This design was run with a modified .lib file in place of the original IHP SG13G2 PDK's. Gate delays, capacitances and power were changed (see the excerpt below), so these are not the results of the original IHP SG13G2. The PDK's .lef, .gds and wire RC files are unchanged.

<file path="src/rtl/filter_timing_ctrl.sv">
// Frame scheduler and raster timing generator feeding vs/hs/de and pixel
// coordinates to the image-filter pipeline under a start/stop/done handshake.
module filter_timing_ctrl #(
  parameter int unsigned HSW      = 1,
  parameter int unsigned HBP      = 3,
  parameter int unsigned HAC      = 1920,
  parameter int unsigned HFP      = 3,
  parameter int unsigned VSW      = 1,
  parameter int unsigned VBP      = 3,
  parameter int unsigned VAC      = 1080,
  parameter int unsigned VFP      = 3,
  parameter int unsigned CNT_SIZE = 12
) (
  input  logic                clk,
  input  logic                rst,
  input  logic                i_start,
  input  logic                i_stop,
  input  logic [7:0]          i_frame_num,
  output logic                o_vs,
  output logic                o_hs,
  output logic                o_de,
  output logic [CNT_SIZE-1:0] o_x,
  output logic [CNT_SIZE-1:0] o_y,
  output logic                o_busy,
  output logic                o_done,
  output logic [7:0]          o_frame_cnt
);

  localparam logic [1:0] S_IDLE = 2'd0;
  localparam logic [1:0] S_RUN  = 2'd1;
  localparam logic [1:0] S_DONE = 2'd2;

  localparam logic [CNT_SIZE-1:0] H_SW   = CNT_SIZE'(HSW);
  localparam logic [CNT_SIZE-1:0] H_DE_S = CNT_SIZE'(HSW + HBP);
  localparam logic [CNT_SIZE-1:0] H_DE_E = CNT_SIZE'(HSW + HBP + HAC - 1);
  localparam logic [CNT_SIZE-1:0] H_LAST = CNT_SIZE'(HSW + HBP + HAC + HFP - 1);
  localparam logic [CNT_SIZE-1:0] V_SW   = CNT_SIZE'(VSW);
  localparam logic [CNT_SIZE-1:0] V_DE_S = CNT_SIZE'(VSW + VBP);
  localparam logic [CNT_SIZE-1:0] V_DE_E = CNT_SIZE'(VSW + VBP + VAC - 1);
  localparam logic [CNT_SIZE-1:0] V_LAST = CNT_SIZE'(VSW + VBP + VAC + VFP - 1);

  logic [1:0]          r_state;
  logic [CNT_SIZE-1:0] r_h;
  logic [CNT_SIZE-1:0] r_v;
  logic                r_stop_req;
  logic [7:0]          r_frm_tgt;

  logic                w_hs;
  logic                w_vs;
  logic                w_de;
  logic                w_h_end;
  logic                w_frame_end;
  logic [7:0]          w_frame_cnt_nxt;
  logic                w_finish;

  assign w_hs            = (r_h < H_SW);
  assign w_vs            = (r_v < V_SW);
  assign w_de            = (r_h >= H_DE_S) && (r_h <= H_DE_E) &&
                           (r_v >= V_DE_S) && (r_v <= V_DE_E);
  assign w_h_end         = (r_h == H_LAST);
  assign w_frame_end     = w_h_end && (r_v == V_LAST);
  assign w_frame_cnt_nxt = o_frame_cnt + 8'd1;
  // A stop arriving on the frame-end cycle itself still ends this frame.
  assign w_finish        = r_stop_req || i_stop ||
                           ((r_frm_tgt != 8'd0) && (w_frame_cnt_nxt == r_frm_tgt));

  assign o_busy = (r_state != S_IDLE);

  always_ff @(posedge clk) begin
    if (rst) begin
      r_state     <= S_IDLE;
      r_h         <= '0;
      r_v         <= '0;
      r_stop_req  <= 1'b0;
      r_frm_tgt   <= '0;
      o_vs        <= 1'b0;
      o_hs        <= 1'b0;
      o_de        <= 1'b0;
      o_x         <= '0;
      o_y         <= '0;
      o_done      <= 1'b0;
      o_frame_cnt <= '0;
    end else begin
      o_done <= 1'b0;
      if (r_state == S_RUN) begin
        o_vs <= w_vs;
        o_hs <= w_hs;
        o_de <= w_de;
        o_x  <= w_de ? (r_h - H_DE_S) : '0;
        o_y  <= w_de ? (r_v - V_DE_S) : '0;
      end else begin
        o_vs <= 1'b0;
        o_hs <= 1'b0;
        o_de <= 1'b0;
        o_x  <= '0;
        o_y  <= '0;
      end

      case (r_state)
        S_IDLE: begin
          if (i_start) begin
            r_state     <= S_RUN;
            r_h         <= '0;
            r_v         <= '0;
            r_stop_req  <= 1'b0;
            r_frm_tgt   <= i_frame_num;
            o_frame_cnt <= '0;
          end
        end
        S_RUN: begin
          if (i_stop) r_stop_req <= 1'b1;
          if (w_frame_end) begin
            r_h         <= '0;
            r_v         <= '0;
            o_frame_cnt <= w_frame_cnt_nxt;
            if (w_finish) begin
              r_state <= S_DONE;
              o_done  <= 1'b1;
            end
          end else if (w_h_end) begin
            r_h <= '0;
            r_v <= r_v + 1'b1;
          end else begin
            r_h <= r_h + 1'b1;
          end
        end
        S_DONE:  r_state <= S_IDLE;
        default: r_state <= S_IDLE;
      endcase
    end
  end

endmodule

</file>
<file path="config.mk">
export PLATFORM = ihp-sg13g2
export DESIGN_NAME = filter_timing_ctrl
export DESIGN_NICKNAME = d
export VERILOG_FILES = /design/src/rtl/filter_timing_ctrl.sv
export SDC_FILE = /design/constraint.sdc
export NUM_CORES = 1
export LEC_CHECK = 0
export ABC_AREA = 1
export BUFFER_PORTS_ARGS = -buffer_cell sg13g2_buf_2
export CORE_ASPECT_RATIO = 0.5
export CORE_UTILIZATION = 45
export DETAILED_ROUTE_END_ITERATION = 12
export GPL_ROUTABILITY_DRIVEN = 0
export HOLD_SLACK_MARGIN = 0.03
export LIB_FILES = /design/modified/sg13g2_stdcell_typ_1p20V_25C.lib
export PLACE_DENSITY = 0.78
export SLEW_MARGIN = 20
export SYNTH_ARGS = -nofsm -noshare
export SYNTH_HDL_FRONTEND = slang
export SYNTH_SLANG_ARGS = --single-unit
</file>
<file path="constraint.sdc">
create_clock -name clk -period 1.64 [get_ports clk]
set_input_delay 0.246 -clock clk [delete_from_list [all_inputs] [get_ports clk]]
set_output_delay 0.246 -clock clk [all_outputs]
set_load 0.02 [all_outputs]
</file>
<file path="ihp-sg13g2_excerpts/config.mk">
# From ihp-sg13g2/config.mk (excerpt)
# A value set with ?= is a default, which the design's own settings replace.
export DONT_USE_CELLS += \
sg13g2_lgcp_1 \
sg13g2_sighold \
sg13g2_slgcp_1 \
sg13g2_dfrbp_2
export MIN_ROUTING_LAYER    ?= Metal2
export MAX_ROUTING_LAYER    ?= Metal5
</file>
<file path="ihp-sg13g2_excerpts/tech.lef">
# From ihp-sg13g2/lef/sg13g2_tech.lef (excerpt)
LAYER Metal2
  TYPE ROUTING ;
  DIRECTION VERTICAL ;
  PITCH 0.48 ;
  WIDTH 0.20 ;
END Metal2
LAYER Metal3
  TYPE ROUTING ;
  DIRECTION HORIZONTAL ;
  PITCH 0.42 ;
  WIDTH 0.20 ;
END Metal3
LAYER Metal4
  TYPE ROUTING ;
  DIRECTION VERTICAL ;
  PITCH 0.48 ;
  WIDTH 0.20 ;
END Metal4
LAYER Metal5
  TYPE ROUTING ;
  DIRECTION HORIZONTAL ;
  PITCH 0.42 ;
  WIDTH 0.20 ;
END Metal5
# From ihp-sg13g2/lef/sg13g2_stdcell.lef (excerpt)
SITE CoreSite
  CLASS CORE ;
  SIZE 0.48 BY 3.78 ;
END CoreSite
</file>
<file path="ihp-sg13g2_excerpts/setRC.tcl">
# From ihp-sg13g2/setRC.tcl (excerpt)
# Resistance in kohm and capacitance in pF, per um of wire. Final timing uses extracted values instead.
set_layer_rc -layer Metal2 -resistance 2.53519E-03 -capacitance 1.69121E-04
set_layer_rc -layer Metal3 -resistance 1.54329E-03 -capacitance 1.82832E-04
set_layer_rc -layer Metal4 -resistance 6.31424E-04 -capacitance 1.66454E-04
set_layer_rc -layer Metal5 -resistance 6.84051E-04 -capacitance 8.57431E-05
set_wire_rc -signal -resistance 2.07259E-03 -capacitance 1.73072E-04
set_wire_rc -clock -resistance 2.48603E-03 -capacitance 1.44812E-04
</file>
<file path="ihp-sg13g2_excerpts/modified/cells.lib">
/* modified .lib: these are not the original PDK's values */
/* An excerpt, not the whole library; the values are the modified ones that the flow read. Cells:
   for some kinds of gate, the type with the most total area after synthesis (run 1). Some cells of
   the worst setup path after layout (run 1) are included. Delay tables are given for some arcs of
   that path, cut to the rows and columns near its slews and loads. Where several tables fit an
   arc's edges, the slowest sets its delay; tables that set no delay on this path are left out.
   Further tables are examples, with their first few index points only. Other cells, attributes and
   tables are omitted. */
/* /design/modified/sg13g2_stdcell_typ_1p20V_25C.lib (modified) */
library (sg13g2_stdcell_typ_1p20V_25C) {
  delay_model : table_lookup;
  capacitive_load_unit (1,pf);
  leakage_power_unit : "1pW";
  time_unit : "1ns";
  voltage_unit : "1V";
  nom_voltage : 1.2;
  power_lut_template (POWER_7x7ds1) {
    variable_1 : input_transition_time;
    variable_2 : total_output_net_capacitance;
  }
  lu_table_template (TIMING_DELAY_7x7ds1) {
    variable_1 : input_net_transition;
    variable_2 : total_output_net_capacitance;
  }
  power_lut_template (passive_POWER_7x1ds1) {
    variable_1 : input_transition_time;
  }
  cell (sg13g2_a21oi_1) {
    area : 9.072;
    cell_leakage_power : 100.74;
    pin (Y) {
      direction : "output";
      function : "!((A1*A2)+B1)";
      internal_power () {
        related_pin : "B1";
        rise_power (POWER_7x7ds1) {
          index_1 ("0.0186, 0.0966");
          index_2 ("0.001, 0.0234");
          values ( \
            "0.00158744, 0.00190417", \
            "0.00154536, 0.00172801" \
          );
        }
      }
    }
    pin (A1) {
      direction : "input";
      capacitance : 0.00343587;
    }
    pin (A2) {
      direction : "input";
      capacitance : 0.00347642;
    }
    pin (B1) {
      direction : "input";
      capacitance : 0.00328125;
    }
  }
  cell (sg13g2_a21oi_2) {
    area : 14.5152;
    pin (Y) {
      direction : "output";
      function : "!((A1*A2)+B1)";
      timing () {
        related_pin : "B1";
        timing_sense : negative_unate;
        timing_type : combinational;
        when : "(A1 * !A2)";
        cell_fall (TIMING_DELAY_7x7ds1) {
          index_1 ("0.0966, 0.174");
          index_2 ("0.001, 0.0468");
          values ( \
            "0.0414355, 0.125987", \
            "0.0522836, 0.162101" \
          );
        }
      }
    }
    pin (A1) {
      direction : "input";
      capacitance : 0.00662687;
    }
    pin (A2) {
      direction : "input";
      capacitance : 0.00693152;
    }
    pin (B1) {
      direction : "input";
      capacitance : 0.00642973;
    }
  }
  cell (sg13g2_buf_8) {
    area : 23.5872;
    cell_leakage_power : 616.494;
    pin (X) {
      direction : "output";
      function : "A";
      timing () {
        related_pin : "A";
        timing_sense : positive_unate;
        timing_type : combinational;
        cell_rise (TIMING_DELAY_7x7ds1) {
          index_1 ("0.0186, 0.0966, 0.174");
          index_2 ("0.001, 0.1872");
          values ( \
            "0.0463724, 0.10683", \
            "0.0777532, 0.139187", \
            "0.0981691, 0.161232" \
          );
        }
      }
    }
    pin (A) {
      direction : "input";
      capacitance : 0.00805183;
    }
  }
  cell (sg13g2_dfrbpq_1) {
    area : 48.9888;
    cell_leakage_power : 296.099;
    pin (Q) {
      direction : "output";
      function : "IQ";
    }
    pin (CLK) {
      direction : "input";
      capacitance : 0.00315744;
      internal_power () {
        rise_power (passive_POWER_7x1ds1) {
          index_1 ("0.0186, 0.0966, 0.174");
          values ( \
            "0.00850604, 0.00820859, 0.00822891" \
          );
        }
      }
    }
    pin (D) {
      direction : "input";
      capacitance : 0.00161837;
    }
    pin (RESET_B) {
      direction : "input";
      capacitance : 0.00579879;
    }
    ff (IQ,IQN) {
      clear : "RESET_B'";
      clocked_on : "CLK";
      next_state : "D";
    }
  }
  cell (sg13g2_dfrbpq_2) {
    area : 50.8032;
    pin (Q) {
      direction : "output";
      function : "IQ";
      timing () {
        related_pin : "CLK";
        timing_sense : non_unate;
        timing_type : rising_edge;
        cell_rise (TIMING_DELAY_7x7ds1) {
          index_1 ("0.0186, 0.0966");
          index_2 ("0.001, 0.0468");
          values ( \
            "0.217723, 0.311019", \
            "0.266536, 0.359821" \
          );
        }
      }
    }
    pin (CLK) {
      direction : "input";
      capacitance : 0.00316813;
    }
    pin (D) {
      direction : "input";
      capacitance : 0.00162254;
    }
    pin (RESET_B) {
      direction : "input";
      capacitance : 0.00584902;
    }
    ff (IQ,IQN) {
      clear : "RESET_B'";
      clocked_on : "CLK";
      next_state : "D";
    }
  }
  cell (sg13g2_inv_1) {
    area : 5.4432;
    cell_leakage_power : 57.3329;
    pin (Y) {
      direction : "output";
      function : "!(A)";
      timing () {
        related_pin : "A";
        timing_sense : negative_unate;
        timing_type : combinational;
        cell_rise (TIMING_DELAY_7x7ds1) {
          index_1 ("0.0186, 0.0966, 0.174");
          index_2 ("0.001, 0.0234");
          values ( \
            "0.024472, 0.101027", \
            "0.0474017, 0.151581", \
            "0.0588566, 0.191626" \
          );
        }
      }
      internal_power () {
        related_pin : "A";
        rise_power (POWER_7x7ds1) {
          index_1 ("0.0186, 0.0966");
          index_2 ("0.001, 0.0234, 0.039");
          values ( \
            "0.00145764, 0.00187443, 0.0018687", \
            "0.0014572, 0.00164242, 0.00171601" \
          );
        }
      }
    }
    pin (A) {
      direction : "input";
      capacitance : 0.0030395;
    }
  }
  cell (sg13g2_nand2_1) {
    area : 7.2576;
    cell_leakage_power : 61.7467;
    pin (Y) {
      direction : "output";
      function : "!(A*B)";
    }
    pin (A) {
      direction : "input";
      capacitance : 0.00320338;
    }
    pin (B) {
      direction : "input";
      capacitance : 0.00330571;
    }
  }
  cell (sg13g2_nand2_2) {
    area : 10.8864;
    pin (Y) {
      direction : "output";
      function : "!(A*B)";
      timing () {
        related_pin : "A";
        timing_sense : negative_unate;
        timing_type : combinational;
        cell_fall (TIMING_DELAY_7x7ds1) {
          index_1 ("0.0966, 0.174, 0.3294");
          index_2 ("0.001, 0.0468");
          values ( \
            "0.0710497, 0.248032", \
            "0.0882707, 0.300531", \
            "0.11145, 0.383129" \
          );
        }
      }
    }
    pin (A) {
      direction : "input";
      capacitance : 0.0062067;
    }
    pin (B) {
      direction : "input";
      capacitance : 0.00634157;
    }
  }
  cell (sg13g2_nor2_1) {
    area : 7.2576;
    cell_leakage_power : 51.4126;
    pin (Y) {
      direction : "output";
      function : "!(A+B)";
    }
    pin (A) {
      direction : "input";
      capacitance : 0.00316231;
    }
    pin (B) {
      direction : "input";
      capacitance : 0.00303582;
    }
  }
  cell (sg13g2_nor2_2) {
    area : 10.8864;
    pin (Y) {
      direction : "output";
      function : "!(A+B)";
      timing () {
        related_pin : "B";
        timing_sense : negative_unate;
        timing_type : combinational;
        cell_rise (TIMING_DELAY_7x7ds1) {
          index_1 ("0.0186, 0.0966, 0.174");
          index_2 ("0.001, 0.0234");
          values ( \
            "0.0425534, 0.136065", \
            "0.0706713, 0.182542", \
            "0.08514, 0.22141" \
          );
        }
      }
    }
    pin (A) {
      direction : "input";
      capacitance : 0.00603545;
    }
    pin (B) {
      direction : "input";
      capacitance : 0.00582849;
    }
  }
  cell (sg13g2_o21ai_1) {
    area : 9.072;
    cell_leakage_power : 138.038;
    pin (Y) {
      direction : "output";
      function : "!((A1+A2)*B1)";
      timing () {
        related_pin : "A1";
        timing_sense : negative_unate;
        timing_type : combinational;
        cell_rise (TIMING_DELAY_7x7ds1) {
          index_1 ("0.0186, 0.0966");
          index_2 ("0.001, 0.0234");
          values ( \
            "0.0641678, 0.214682", \
            "0.0915344, 0.245791" \
          );
        }
      }
    }
    pin (A1) {
      direction : "input";
      capacitance : 0.00320297;
    }
    pin (A2) {
      direction : "input";
      capacitance : 0.00317357;
    }
    pin (B1) {
      direction : "input";
      capacitance : 0.00304915;
    }
  }
  cell (sg13g2_tiehi) {
    area : 7.2576;
    cell_leakage_power : 42.9689;
    pin (L_HI) {
      direction : "output";
      function : "1";
    }
  }
  cell (sg13g2_xnor2_1) {
    area : 14.5152;
    cell_leakage_power : 101.279;
    pin (Y) {
      direction : "output";
      function : "!(A^B)";
      timing () {
        related_pin : "A";
        timing_sense : non_unate;
        timing_type : combinational;
        cell_rise (TIMING_DELAY_7x7ds1) {
          index_1 ("0.0186, 0.0966, 0.174");
          index_2 ("0.001, 0.0234, 0.039");
          values ( \
            "0.0440608, 0.150996, 0.223841", \
            "0.0663696, 0.177052, 0.250192", \
            "0.0802282, 0.199557, 0.273329" \
          );
        }
      }
    }
    pin (A) {
      direction : "input";
      capacitance : 0.00550935;
    }
    pin (B) {
      direction : "input";
      capacitance : 0.00498654;
    }
  }
}
</file>
# results with the modified .lib
Use of the excerpt's cells after synthesis (run 1)
{"cell_type": "dfrbpq_1", "count": 71, "area_um2": 3478.2}
{"cell_type": "a21oi_1", "count": 35, "area_um2": 317.5}
{"cell_type": "inv_1", "count": 58, "area_um2": 315.7}
{"cell_type": "o21ai_1", "count": 34, "area_um2": 308.4}
{"cell_type": "nor2_1", "count": 40, "area_um2": 290.3}
{"cell_type": "xnor2_1", "count": 16, "area_um2": 232.2}
{"cell_type": "nand2_1", "count": 31, "area_um2": 225.0}
{"cell_type": "nor2_2", "count": 19, "area_um2": 206.8}
{"cell_type": "nand2_2", "count": 10, "area_um2": 108.9}
{"cell_type": "buf_8", "count": 2, "area_um2": 47.2}
{"cell_type": "tiehi", "count": 1, "area_um2": 7.3}
{"cell_type": "other types (17)", "count": 78, "area_um2": 827.1}
{"cell_type": "all cells", "count": 395, "area_um2": 6364.7}

Worst setup path after layout (run 1), arc by arc
Extracted parasitics: loads include the wires, and delays are computed at the effective capacitance, not at the whole load.
{"block": "layout_launch", "path_kind": "reg-to-reg", "launch_clk_at_ns": 0.2251}
{"cell_type": "dfrbpq_2", "arc": "CLK->Q", "edge_in_out": "rise->rise", "wire_delay_in_ns": 0.0000, "in_slew_ns": 0.0208, "load_cap_pF": 0.0200, "cell_delay_ns": 0.2576}
{"cell_type": "nand2_2", "arc": "B->Y", "edge_in_out": "rise->fall", "wire_delay_in_ns": 0.0002, "in_slew_ns": 0.0686, "load_cap_pF": 0.0109, "cell_delay_ns": 0.1052}
{"cell_type": "nor2_2", "arc": "B->Y", "edge_in_out": "fall->rise", "wire_delay_in_ns": 0.0001, "in_slew_ns": 0.0714, "load_cap_pF": 0.0107, "cell_delay_ns": 0.1076}
{"cell_type": "nand2_2", "arc": "B->Y", "edge_in_out": "rise->fall", "wire_delay_in_ns": 0.0001, "in_slew_ns": 0.0926, "load_cap_pF": 0.0111, "cell_delay_ns": 0.1180}
{"cell_type": "nor2b_2", "arc": "A->Y", "edge_in_out": "fall->rise", "wire_delay_in_ns": 0.0001, "in_slew_ns": 0.0763, "load_cap_pF": 0.0156, "cell_delay_ns": 0.1270}
{"cell_type": "nand2_2", "arc": "A->Y", "edge_in_out": "rise->fall", "wire_delay_in_ns": 0.0002, "in_slew_ns": 0.1189, "load_cap_pF": 0.0162, "cell_delay_ns": 0.1380}
{"cell_type": "nor2b_2", "arc": "A->Y", "edge_in_out": "fall->rise", "wire_delay_in_ns": 0.0003, "in_slew_ns": 0.1068, "load_cap_pF": 0.0124, "cell_delay_ns": 0.1245}
{"cell_type": "nand2_2", "arc": "A->Y", "edge_in_out": "rise->fall", "wire_delay_in_ns": 0.0001, "in_slew_ns": 0.1087, "load_cap_pF": 0.0110, "cell_delay_ns": 0.1135}
{"cell_type": "nor3_2", "arc": "B->Y", "edge_in_out": "fall->rise", "wire_delay_in_ns": 0.0001, "in_slew_ns": 0.0838, "load_cap_pF": 0.0112, "cell_delay_ns": 0.1804}
{"cell_type": "nand2_2", "arc": "B->Y", "edge_in_out": "rise->fall", "wire_delay_in_ns": 0.0002, "in_slew_ns": 0.1525, "load_cap_pF": 0.0120, "cell_delay_ns": 0.1421}
{"cell_type": "o21ai_1", "arc": "A1->Y", "edge_in_out": "fall->rise", "wire_delay_in_ns": 0.0001, "in_slew_ns": 0.0872, "load_cap_pF": 0.0080, "cell_delay_ns": 0.1366}
{"cell_type": "a21oi_2", "arc": "B1->Y", "edge_in_out": "rise->fall", "wire_delay_in_ns": 0.0001, "in_slew_ns": 0.1106, "load_cap_pF": 0.0065, "cell_delay_ns": 0.0540}
{"block": "layout_path_end", "arrival_ns": 1.8312, "required_ns": 1.7058, "slack_ns": -0.1254}

# results with the modified .lib
==> summary.md, run 1 <==
| Metric | Value |
|---|---|
| Max frequency | 0.566 GHz |
| Fill cell count | 577 |
| Port bufs | 48 |
| Fin Setup TNS | -3.39 ns |
| Status | finished, violations left |
| VDD IR max | 6.15 mV |
| Crit start category | flop |
| Metal4 wire length | 577 um |
| DRC errors left | 0 |
| Post-synth top area cell | dfrbpq_1 |
| Die W | 203 um |
| Vias in the first global route | 3,391 |
| Aggregate global-route resource usage | 7.45% |
| Leak | 232 nW |
| Simple-Gate Fraction of Synth Area | 22.3% |
| Logic gate share of total power | 7.1% |
| CP Max Fanout | 3 |
| Final setup viols | 47 |
| Synth area leaders | dfrbpq_1, a21oi_1, inv_1 |
| Sw Pwr | 838 uW |
| Detailed-router iteration count before antenna repair | 4 |
| WP buf/inv | 0 |
| Die footprint | 0.0242 mm^2 |
| CP Data Required Time | 1.71 ns |
| H-tree depth | 4 |
| Max-cap viol count | 0 |
| Cts hold-fix bufs | 0 |
| TAP cells | 0 |
| CTS Buf Count | 17 |
| Initial Utilization | 47.9% |
| Bufs on Longest Clock Path | 2 |
| Min cycle time layout | 1.77 ns |
| Compound-Gate Fraction of Synth Area | 11.5% |
| Slew headroom | 88.8% |
| Total power | 4.28 mW |
| Largest family of logic cells by synthesized area | simple AND/OR/NAND/NOR gates |
| Xor/xnor share of the synthesized area | 4.33% |
| Antenna diodes | 0 |
| Unrepaired setup endpoints after global routing | yes |
| Max-fanout violation count | 1 |
| Failing checks | fanout limit, setup timing |
| Synth Cell Area | 0.00636 mm^2 |
| Power Density | 444 mW/mm^2 |
| Initial antenna violation count | 0 |
| CTS tree | done |
| Clock sink count | 71 |
| Clock Root Buffer | buf_8 |
| Core Box Area | 0.0133 mm^2 |
| Cell repeated most along the worst path | nand2_2 |
| Ports | 49 |
| Largest net degree at the start of global routing | 17 |
| Worst Setup Slack, final | -0.125 ns |
| Share of cells above drive strength 1 | 30.3% |
| Worst-margin pin slew | 0.282 ns |
| Layout area overhead | 51.2% |
| Vias per std cell | 5.00 |
| Clock slew at reported path FFs | 0.02 ns |
| Seq/Total Area, Yosys | 54.6% |
| Netlist cell types | 28 |
| Sequential power share | 43.6% |
| Switching share of power | 19.6% |
| Reg2reg setup slack | -0.13 ns |
| Global-route wire length before repair | 20,400 um |
| CP arrival | 1.83 ns |
| Top Metal Used | Metal5 |
| WL/cell | 20.3 um |
| Critical path class | reg2reg |
| Final Cell Area | 0.00962 mm^2 |
| Final #Nets | 677 |
| Final Max Slew Viols | 0 |
| Starting DRT DRC Count | 160 |
| WL Metal3 | 6110 um |
| Worst Hold Class | in2reg |
| Synth Instances | 395 |
| Critical path's slowest cell | dfrbpq_2 |
| CP Capture Type | flop |
| DP HPWL | 9380 um |
| Drt total wl | 13,700 um |
| Crit path max-delay family | simple AND/OR/NAND/NOR gates |
| Die Y-Extent | 119 um |
| Grt ovf | 0 |
| P_int | 3.44 mW |
| Ys Warns | 1 |
| Final ANT Viol Nets | 0 |
| Worst-Skew Late Latency | 0.23 ns |
| Worst Skew | 0.00841 ns |
| Fin crit share | 108% |
| Via count | 3,380 |
| Worst path cell trace | nand2_2 > nor2_2 > nand2_2 > nor2b_2 > nand2_2 > nor2b_2 > nand2_2 > nor3_2 > nand2_2 > o21ai_1 > a21oi_2 |
| Row cnt | 21 |
| Slowest cell delay on critical path | 0.26 ns |
| Clk pwr share | 49.3% |
| Endpoints failing hold | 0 |
| Synthesis-stage register bit count | 71 |
| Post-synthesis mux area share | 0% |
| Metal2 WL | 7050 um |
| Avg Synthesized Cell Area | 16.1 um^2 |
| Top-area cell type share of the netlist area | 54.6% |
| Placed cell areas | 0.00804 mm^2 |
==> final cells by class <==
class	count	area, um^2	area share (%)
tie cells	73	530	5.51
clock buffers	30	909	9.45
inverters	66	397	4.13
repair buffers	184	1650	17.1
multi-input cells	252	2650	27.5
flip-flops and latches	71	3490	36.3
==> cell usage in the layout (no fill, tap or decap), types with 3 or more instances in the layout <==
cell type | Yosys | final
a21oi_1 | 35 | 15
a21oi_2 | 0 | 20
a22oi_1 | 6 | 6
buf_1 | 2 | 116
buf_16 | 0 | 17
buf_2 | 0 | 61
buf_4 | 0 | 9
buf_8 | 2 | 11
dfrbpq_1 | 71 | 62
dfrbpq_2 | 0 | 9
inv_1 | 58 | 55
inv_2 | 5 | 8
nand2_1 | 31 | 25
nand2_2 | 10 | 16
nand3_1 | 17 | 17
nand4_1 | 4 | 4
nor2_1 | 40 | 29
nor2_2 | 19 | 30
nor2b_1 | 8 | 6
nor2b_2 | 6 | 8
nor3_1 | 10 | 5
nor3_2 | 6 | 11
o21ai_1 | 34 | 34
tiehi | 1 | 71
xnor2_1 | 16 | 16
xor2_1 | 3 | 3
==> metal layers <==
metal | track usage [%] | vias to the layer above
Metal4 | 0.191 | 2
Metal5 | 0 | -
Metal2 | 18.3 | 1466
Metal3 | 12.2 | 89
Metal1 | - | 1823
==> worst paths after layout <==
path,from,to,cells past startpoint
worst max register to register,r_v[3],r_v[11],11
worst min register to register,r_v[3],r_v[3],2
worst max-delay path,r_v[3],r_v[11],11
worst min-delay path,i_frame_num[6],r_frm_tgt[6],3
==> metrics by stage <==
stage                     cells  hold WS (ns)  worst slack [ns]  util [%]
after detailed placement    599         0.398           -0.0549      60.4
after floorplan             466         0.323           -0.0245         -
after CTS                   654         0.184          -0.00417      68.7
after global routing        676         0.191            -0.299      72.4
after global placement      599         0.384           0.00505      60.4
final                       676         0.193            -0.125      72.4
==> cells in the mapped netlist <==
| cell | instances |
|---|---|
| nor2b_2 | 6 |
| a21oi_1 | 35 |
| a221oi_1 | 2 |
| tielo | 1 |
| inv_2 | 5 |
| nand2_2 | 10 |
| nand2_1 | 31 |
| nand2b_1 | 2 |
| dfrbpq_1 | 71 |
| nor4_2 | 1 |
| a21o_1 | 1 |
| buf_1 | 2 |
| nor2b_1 | 8 |
| a22oi_1 | 6 |
| nor2_2 | 19 |
| xnor2_1 | 16 |
| inv_1 | 58 |
| inv_4 | 3 |
| nor3_2 | 6 |
| nand4_1 | 4 |
| nor4_1 | 1 |
| o21ai_1 | 34 |
| tiehi | 1 |
| xor2_1 | 3 |
| nand3_1 | 17 |
| buf_8 | 2 |
| nor3_1 | 10 |
| nor2_1 | 40 |
==> flip-flops by register name, summed over array words and instances (netlist names), 2 cells and up <==
register / cells
o_y: 12
r_frm_tgt: 8
o_x: 12
r_state: 2
o_frame_cnt: 8
r_v: 12
r_h: 12
==> worst min-delay path, cell delays in order <==
cell     delay [ns]
buf_2          0.05
inv_1          0.03
a21oi_1        0.05
==> power by group through the flow <==
stage | registers, mW | clock network (mW) | logic [mW]
after floorplan | 1.89 | 0 | 0.142
after global placement | 1.88 | 0 | 0.240
after detailed placement | 1.88 | 0 | 0.247
after CTS | 1.86 | 2.14 | 0.254
after global routing | 1.87 | 2.21 | 0.337
final | 1.87 | 2.11 | 0.304
==> cell families (layout without fill, tap and decap cells) <==
family / count (synthesis) / after routing
buffers and inverters: 70 / 280
xor gates and xnor gates: 19 / 19
and+or+nand+nor: 155 / 155
AOI/OAI and AO/OA: 78 / 78
DFF: 71 / 71
other: 2 / 73
==> repair_timing <==
action,in CTS,in global routing
pin swaps,11,29
endpoints found under the setup margin,17,53
hold endpoints to repair,0,0
setup buffers,25,25
gates resized for setup,4,59
No activity file was read; power rests on OpenSTA's default activity.
==> run 2: changes to the inputs <==
--- a/config.mk
+++ b/config.mk
@@ -9,6 +9,7 @@
 export BUFFER_PORTS_ARGS = -buffer_cell sg13g2_buf_2
 export CORE_ASPECT_RATIO = 0.5
 export CORE_UTILIZATION = 45
+export CTS_BUF_LIST = sg13g2_buf_4
 export DETAILED_ROUTE_END_ITERATION = 12
 export GPL_ROUTABILITY_DRIVEN = 0
 export HOLD_SLACK_MARGIN = 0.03
# results with the modified .lib
==> run 2 against run 1 <==
  * The run still ends with fanout limit, setup timing unresolved
  * Fmax decreased by 1.5%
  * Clock-buffer cell count is 4 lower
  * Sequential share of layout area is 1.9 points higher
  * Die area is the same
  * Utilization fell by 3.7 points
  * Final cell count down 0.30%
  * Final area fell by 5.1%
  * Global-route usage down 0.20 points
  * Sequential cell count is the same
  * Combinational power barely moved
  * Via count shrank 2.0%
  * Largest power group is now registers
==> summary.md, run 2 (synthesized netlist as in run 1, its figures left out) <==
| Metric | Value |
|---|---|
| DRC errors left | 0 |
| Unrepaired setup endpoints after global routing | yes |
| CP Data Required Time | 1.71 ns |
| H-tree depth | 4 |
| Final Max Slew Viols | 0 |
| Slew headroom | 88.9% |
| Status | finished, violations left |
| CTS Buf Count | 17 |
| Critical path class | reg2reg |
| Fin Setup TNS | -4.05 ns |
| Vias in the first global route | 3,331 |
| Grt ovf | 0 |
| Clock Root Buffer | buf_4 |
| CP arrival | 1.86 ns |
| Max-cap viol count | 0 |
| Drt total wl | 13,200 um |
| DP HPWL | 9380 um |
| Final setup viols | 47 |
| Worst-Skew Late Latency | 0.23 ns |
| Worst Skew | 0.00897 ns |
| Ports | 49 |
| VDD IR max | 4.09 mV |
| Post-placement setup slack | -0.0549 ns |
| Initial antenna violation count | 0 |
| Die footprint | 0.0242 mm^2 |
| CP Max Fanout | 6 |
| Global-route wire length before repair | 19,900 um |
| Fin crit share | 109% |
| Most common cell after layout, fill and taps aside | buf_1 |
| Worst-margin pin slew | 0.279 ns |
| Row cnt | 21 |
| Clock sink count | 71 |
| Vias per std cell | 4.91 |
| Final hold slack | 0.189 ns |
| Leak | 239 nW |
| Cts hold-fix bufs | 0 |
| Starting DRT DRC Count | 166 |
| Core Box Area | 0.0133 mm^2 |
| Commonest non-fill, non-tap cells in the layout | buf_1, tiehi, dfrbpq_1 |
| Max-fanout violation count | 1 |
| Max frequency | 0.558 GHz |
| Antenna diodes | 0 |
| Power Density | 343 mW/mm^2 |
| Layout area overhead | 43.5% |
| Die Y-Extent | 119 um |
| Min cycle time layout | 1.79 ns |
| WL/cell | 19.5 um |
| Worst Hold Class | in2reg |
| Aggregate global-route resource usage | 7.25% |
| Die W | 203 um |
| WL Metal3 | 6000 um |
| Failing checks | fanout limit, setup timing |
| TAP cells | 0 |
| Share of cells above drive strength 1 | 30.4% |
| Detailed-router iteration count before antenna repair | 4 |
| Largest net degree at the start of global routing | 17 |
| Via count | 3,312 |
| Endpoints failing hold | 0 |
| Metal2 WL | 6580 um |
| Port bufs | 48 |
| Final #Nets | 675 |
| Initial Utilization | 47.9% |
| Metal4 wire length | 562 um |
| Crit start category | flop |
| Worst Setup Slack, final | -0.153 ns |
| CP Capture Type | flop |
| Final ANT Viol Nets | 0 |
| Bufs on Longest Clock Path | 2 |
| CTS tree | done |
| Clock slew at reported path FFs | 0.04 ns |
-- run 2: cell count changes in the layout (fill, tap and decap cells not counted), sizes merged --
cell  delta
buf      -6
inv      +4
-- run 2: path summary, 6_finish.rpt --
path             startpoint           end  slack, ns  cells after the start
min reg2reg         r_v[11]       r_v[11]       0.41                      2
max                  r_h[2]        o_y[1]      -0.15                     13
min          i_frame_num[6]  r_frm_tgt[6]       0.19                      3
max reg2reg          r_h[2]        o_y[1]      -0.15                     13
-- run 2: what timing repair did --
item,4_1_cts,5_1_grt
endpoints found under the hold margin,0,0
cloned,0,0
gates resized for setup,4,60
setup buffers,20,26
pin swaps,7,25
endpoints found under the setup margin,23,53
-- run 2: final cells by class --
type	count	area, um^2
fill	626	4160
sequential	71	3490
multi-input combinational	252	2630
timing repair buffer	182	1680
tie	73	530
inverter	66	401
clock buffer	26	377
clock inverter	4	21.8
-- run 2: stage by stage --
stage                     area [um^2]  utilization (%)  power, mW  cells
after floorplan                  6940                -       2.03    466
after global placement           8040             60.4       2.12    599
after detailed placement         8040             60.4       2.12    599
after CTS                        8600             64.7       3.11    649
after global routing             9140             68.7       3.27    674
final                            9140             68.7       3.13    674
-- run 2: power by group --
| group | internal [mW] | switching [mW] |
|---|---|---|
| clock network | 0.513 | 0.454 |
| registers | 1.84 | 0.0154 |
| logic | 0.119 | 0.189 |
-- run 2: critical path, stage by stage (launching register included) --
cell	delay (ns)
dfrbpq_2	0.26
nor2_2	0.11
nand3_1	0.16
buf_2	0.11
nor2_2	0.09
nand2_2	0.12
nor2_2	0.11
inv_2	0.06
nor2_2	0.11
nand2_2	0.11
nor2b_2	0.17
inv_4	0.10
buf_8	0.09
nor2_2	0.04
-- run 2: per-layer routing --
metal   global-route usage, %  part of all wire [%]  vias up
Metal3                   12.4                    46       98
Metal2                   17.2                    50     1397
Metal5                      0                  0.26        -
Metal1                      -                     -     1813
Metal4                      0                   4.3        4
==> run 3: changes to the inputs <==
--- a/config.mk
+++ b/config.mk
@@ -6,15 +6,18 @@
 export NUM_CORES = 1
 export LEC_CHECK = 0
 export ABC_AREA = 1
+export ABC_CLOCK_PERIOD_IN_PS = 1640
 export BUFFER_PORTS_ARGS = -buffer_cell sg13g2_buf_2
+export CELL_PAD_IN_SITES_DETAIL_PLACEMENT = 1
+export CELL_PAD_IN_SITES_GLOBAL_PLACEMENT = 1
 export CORE_ASPECT_RATIO = 0.5
-export CORE_UTILIZATION = 45
+export CORE_UTILIZATION = 42
 export CTS_BUF_LIST = sg13g2_buf_4
 export DETAILED_ROUTE_END_ITERATION = 12
 export GPL_ROUTABILITY_DRIVEN = 0
 export HOLD_SLACK_MARGIN = 0.03
 export LIB_FILES = /design/modified/sg13g2_stdcell_typ_1p20V_25C.lib
-export PLACE_DENSITY = 0.78
+export PLACE_DENSITY = 0.88
 export SLEW_MARGIN = 20
 export SYNTH_ARGS = -nofsm -noshare
 export SYNTH_HDL_FRONTEND = slang
# results with the modified .lib
==> run 3 against run 2 <==
  * Fmax decreased by 22%
  * The flow still finishes with violations (fanout limit, setup timing)
  * Clock skew up 0.0023 ns
  * First-iteration DRC count rose to 2.6 times the previous value
==> summary.md, run 3 (synthesized netlist as in run 1, its figures left out) <==
| Metric | Value |
|---|---|
| Status | finished, violations left |
| P_int | 2.48 mW |
| DP HPWL | 10,800 um |
| Max frequency | 0.433 GHz |
| Worst path cell trace | nor2b_2 > nand4_1 > inv_1 > nand3_1 > inv_2 > buf_2 > nand2_2 > nor2_2 > buf_1 > buf_8 > nand3_1 > o21ai_1 |
| Final ANT Viol Nets | 0 |
| Sequential power share | 56.8% |
| Aggregate global-route resource usage | 10.8% |
| Detailed-router iteration count before antenna repair | 5 |
| Core Box Area | 0.0144 mm^2 |
| Share of cells above drive strength 1 | 30.7% |
| CP Data Required Time | 1.69 ns |
| Clock slew at reported path FFs | 0.05 ns |
| Failing checks | fanout limit, setup timing |
| Min cycle time layout | 2.31 ns |
| CP Capture Type | flop |
| Largest net degree at the start of global routing | 17 |
| Worst Setup Slack, final | -0.670 ns |
| Sequential Area | 0.00350 mm^2 |
| Worst-margin pin slew | 0.292 ns |
| Max-cap viol count | 0 |
| Final non-filler cell total | 745 |
| Ports | 49 |
| Drt total wl | 24,600 um |
| Most Used Layer, Global Route | Metal2 |
| Via count | 4,356 |
| Crit path max-delay family | simple AND/OR/NAND/NOR gates |
| Worst Hold Class | in2reg |
| Leak | 196 nW |
| Grt ovf | 0 |
| Fin Setup TNS | -21.09 ns |
| Bufs on Longest Clock Path | 2 |
| Unrepaired setup endpoints after global routing | yes |
| Worst Skew | 0.0113 ns |
| Worst-Skew Late Latency | 0.25 ns |
| Critical Path Source | r_h[8] |
| Multi-input gate area | 0.00266 mm^2 |
| Die footprint | 0.0255 mm^2 |
| Critical path class | reg2reg |
| Placed Instances | 601 |
| TAP cells | 0 |
| Switching share of power | 24.2% |
| Fill cell count | 1,005 |
| Slowest cell delay on critical path | 0.29 ns |
| Die W | 209 um |
| Antenna diodes | 0 |
| Worst r2r src | r_h[8] |
| Final Max Slew Viols | 0 |
| Sw Pwr | 792 uW |
| Clock sink count | 71 |
| Power Density | 336 mW/mm^2 |
| Clock Root Buffer | buf_4 |
| Clk pwr share | 31.9% |
| CP Max Fanout | 4 |
| Endpoints failing hold | 0 |
| Global-route wire length before repair | 30,300 um |
| DRC errors left | 0 |
| Logic gate share of total power | 11.3% |
| H-tree depth | 4 |
| CTS tree | done |
| Vias in the first global route | 4,167 |
| WP buf/inv | 5 |
| Initial antenna violation count | 0 |
| Cell repeated most along the worst path | nand3_1 |
| Commonest non-fill, non-tap cells in the layout | buf_1, tiehi, buf_2 |
| Min-delay src | i_frame_num[7] |
| Die Y-Extent | 122 um |
| Final #Nets | 746 |
| WL/cell | 33.0 um |
| Port bufs | 48 |
| Crit start category | flop |
| Max-fanout violation count | 1 |
| Row cnt | 22 |
| Initial Utilization | 44.0% |
| Metal2 Resource Use GR | 29.8% |
| GR Layer Usage Metal4 | 1.43% |
| Most common cell after layout, fill and taps aside | buf_1 |
| Vias per std cell | 5.85 |
| CTS Buf Count | 17 |
| GR Util Metal3 | 14.5% |
| Critical path's slowest cell | nand4_1 |
| Cts hold-fix bufs | 0 |
| Starting DRT DRC Count | 434 |
| CP arrival | 2.36 ns |
| Fin crit share | 141% |
| Slew headroom | 88.4% |
| VDD IR max | 6.01 mV |
| Layout area overhead | 53.4% |
| Final setup viols | 59 |
==> run 3: changes by cell type in the layout (fill, tap and decap cells not counted), moves of 3 or more <==
| cell | before | now |
|---|---|---|
| buf_2 | 60 | 68 |
| nor2_1 | 28 | 23 |
| dfrbpq_1 | 63 | 60 |
| nor3_1 | 6 | 2 |
| dfrbpq_2 | 8 | 11 |
| buf_1 | 108 | 168 |
| nor2_2 | 31 | 36 |
| nor3_2 | 10 | 14 |
==> run 3: final timing paths <==
kind                                  endpoint  slack (ns)  depth (start not counted)
worst min register to register    r_frm_tgt[4]        0.42                          2
worst min-delay path              r_frm_tgt[7]        0.18                          3
worst max register to register  o_frame_cnt[7]       -0.67                         12
worst max-delay path            o_frame_cnt[7]       -0.67                         12
==> run 3: layout make-up <==
cell class	instances	area share (%)
Clock buffer	26	3.87
Timing Repair Buffer	253	23.3
Sequential cell	71	35.8
Inverter	66	4.11
Clock inverter	4	0.223
Multi-Input combinational cell	252	27.3
Tie cell	73	5.43
==> run 3: through the flow <==
step | util [%] | cell area (um^2) | total power [mW] | setup WS [ns] | hold WS, ns
after global placement | 55.7 | 8050 | 2.12 | -0.0594 | 0.387
after detailed placement | 55.7 | 8050 | 2.13 | -0.134 | 0.399
after floorplan | - | 6940 | 2.03 | -0.0245 | 0.323
after CTS | 64.1 | 9260 | 3.16 | -0.0898 | 0.164
final | 67.6 | 9760 | 3.28 | -0.670 | 0.177
after global routing | 67.6 | 9760 | 3.39 | -0.890 | 0.144
==> run 3: worst register-to-register path, stage by stage, from the launching register on <==
cell and delay, ns:
dfrbpq_2 0.26, nor2b_2 0.17, nand4_1 0.29, inv_1 0.20
nand3_1 0.21, inv_2 0.10, buf_2 0.08, nand2_2 0.11
nor2_2 0.19, buf_1 0.13, buf_8 0.08, nand3_1 0.18
o21ai_1 0.13
==> run 3: routing by layer <==
| layer | wire length [um] | part of all wire (%) |
|---|---|---|
| Metal2 | 12200 | 49 |
| Metal3 | 9860 | 40 |
| Metal4 | 2530 | 10 |
| Metal5 | 52 | 0.21 |
==> run 3: power groups by stage <==
stage | logic, mW | registers, mW | clock network (mW)
6_report | 0.370 | 1.86 | 1.04
3_5_place_dp | 0.255 | 1.88 | 0
3_3_place_gp | 0.246 | 1.88 | 0
4_1_cts | 0.292 | 1.86 | 1.01
2_1_floorplan | 0.142 | 1.89 | 0
5_1_grt | 0.397 | 1.86 | 1.13
==> run 3: repair_timing <==
action	4_1_cts	5_1_grt
pin swaps	36	28
gates resized for setup	46	41
setup buffers	88	56
endpoints found under the setup margin	51	57
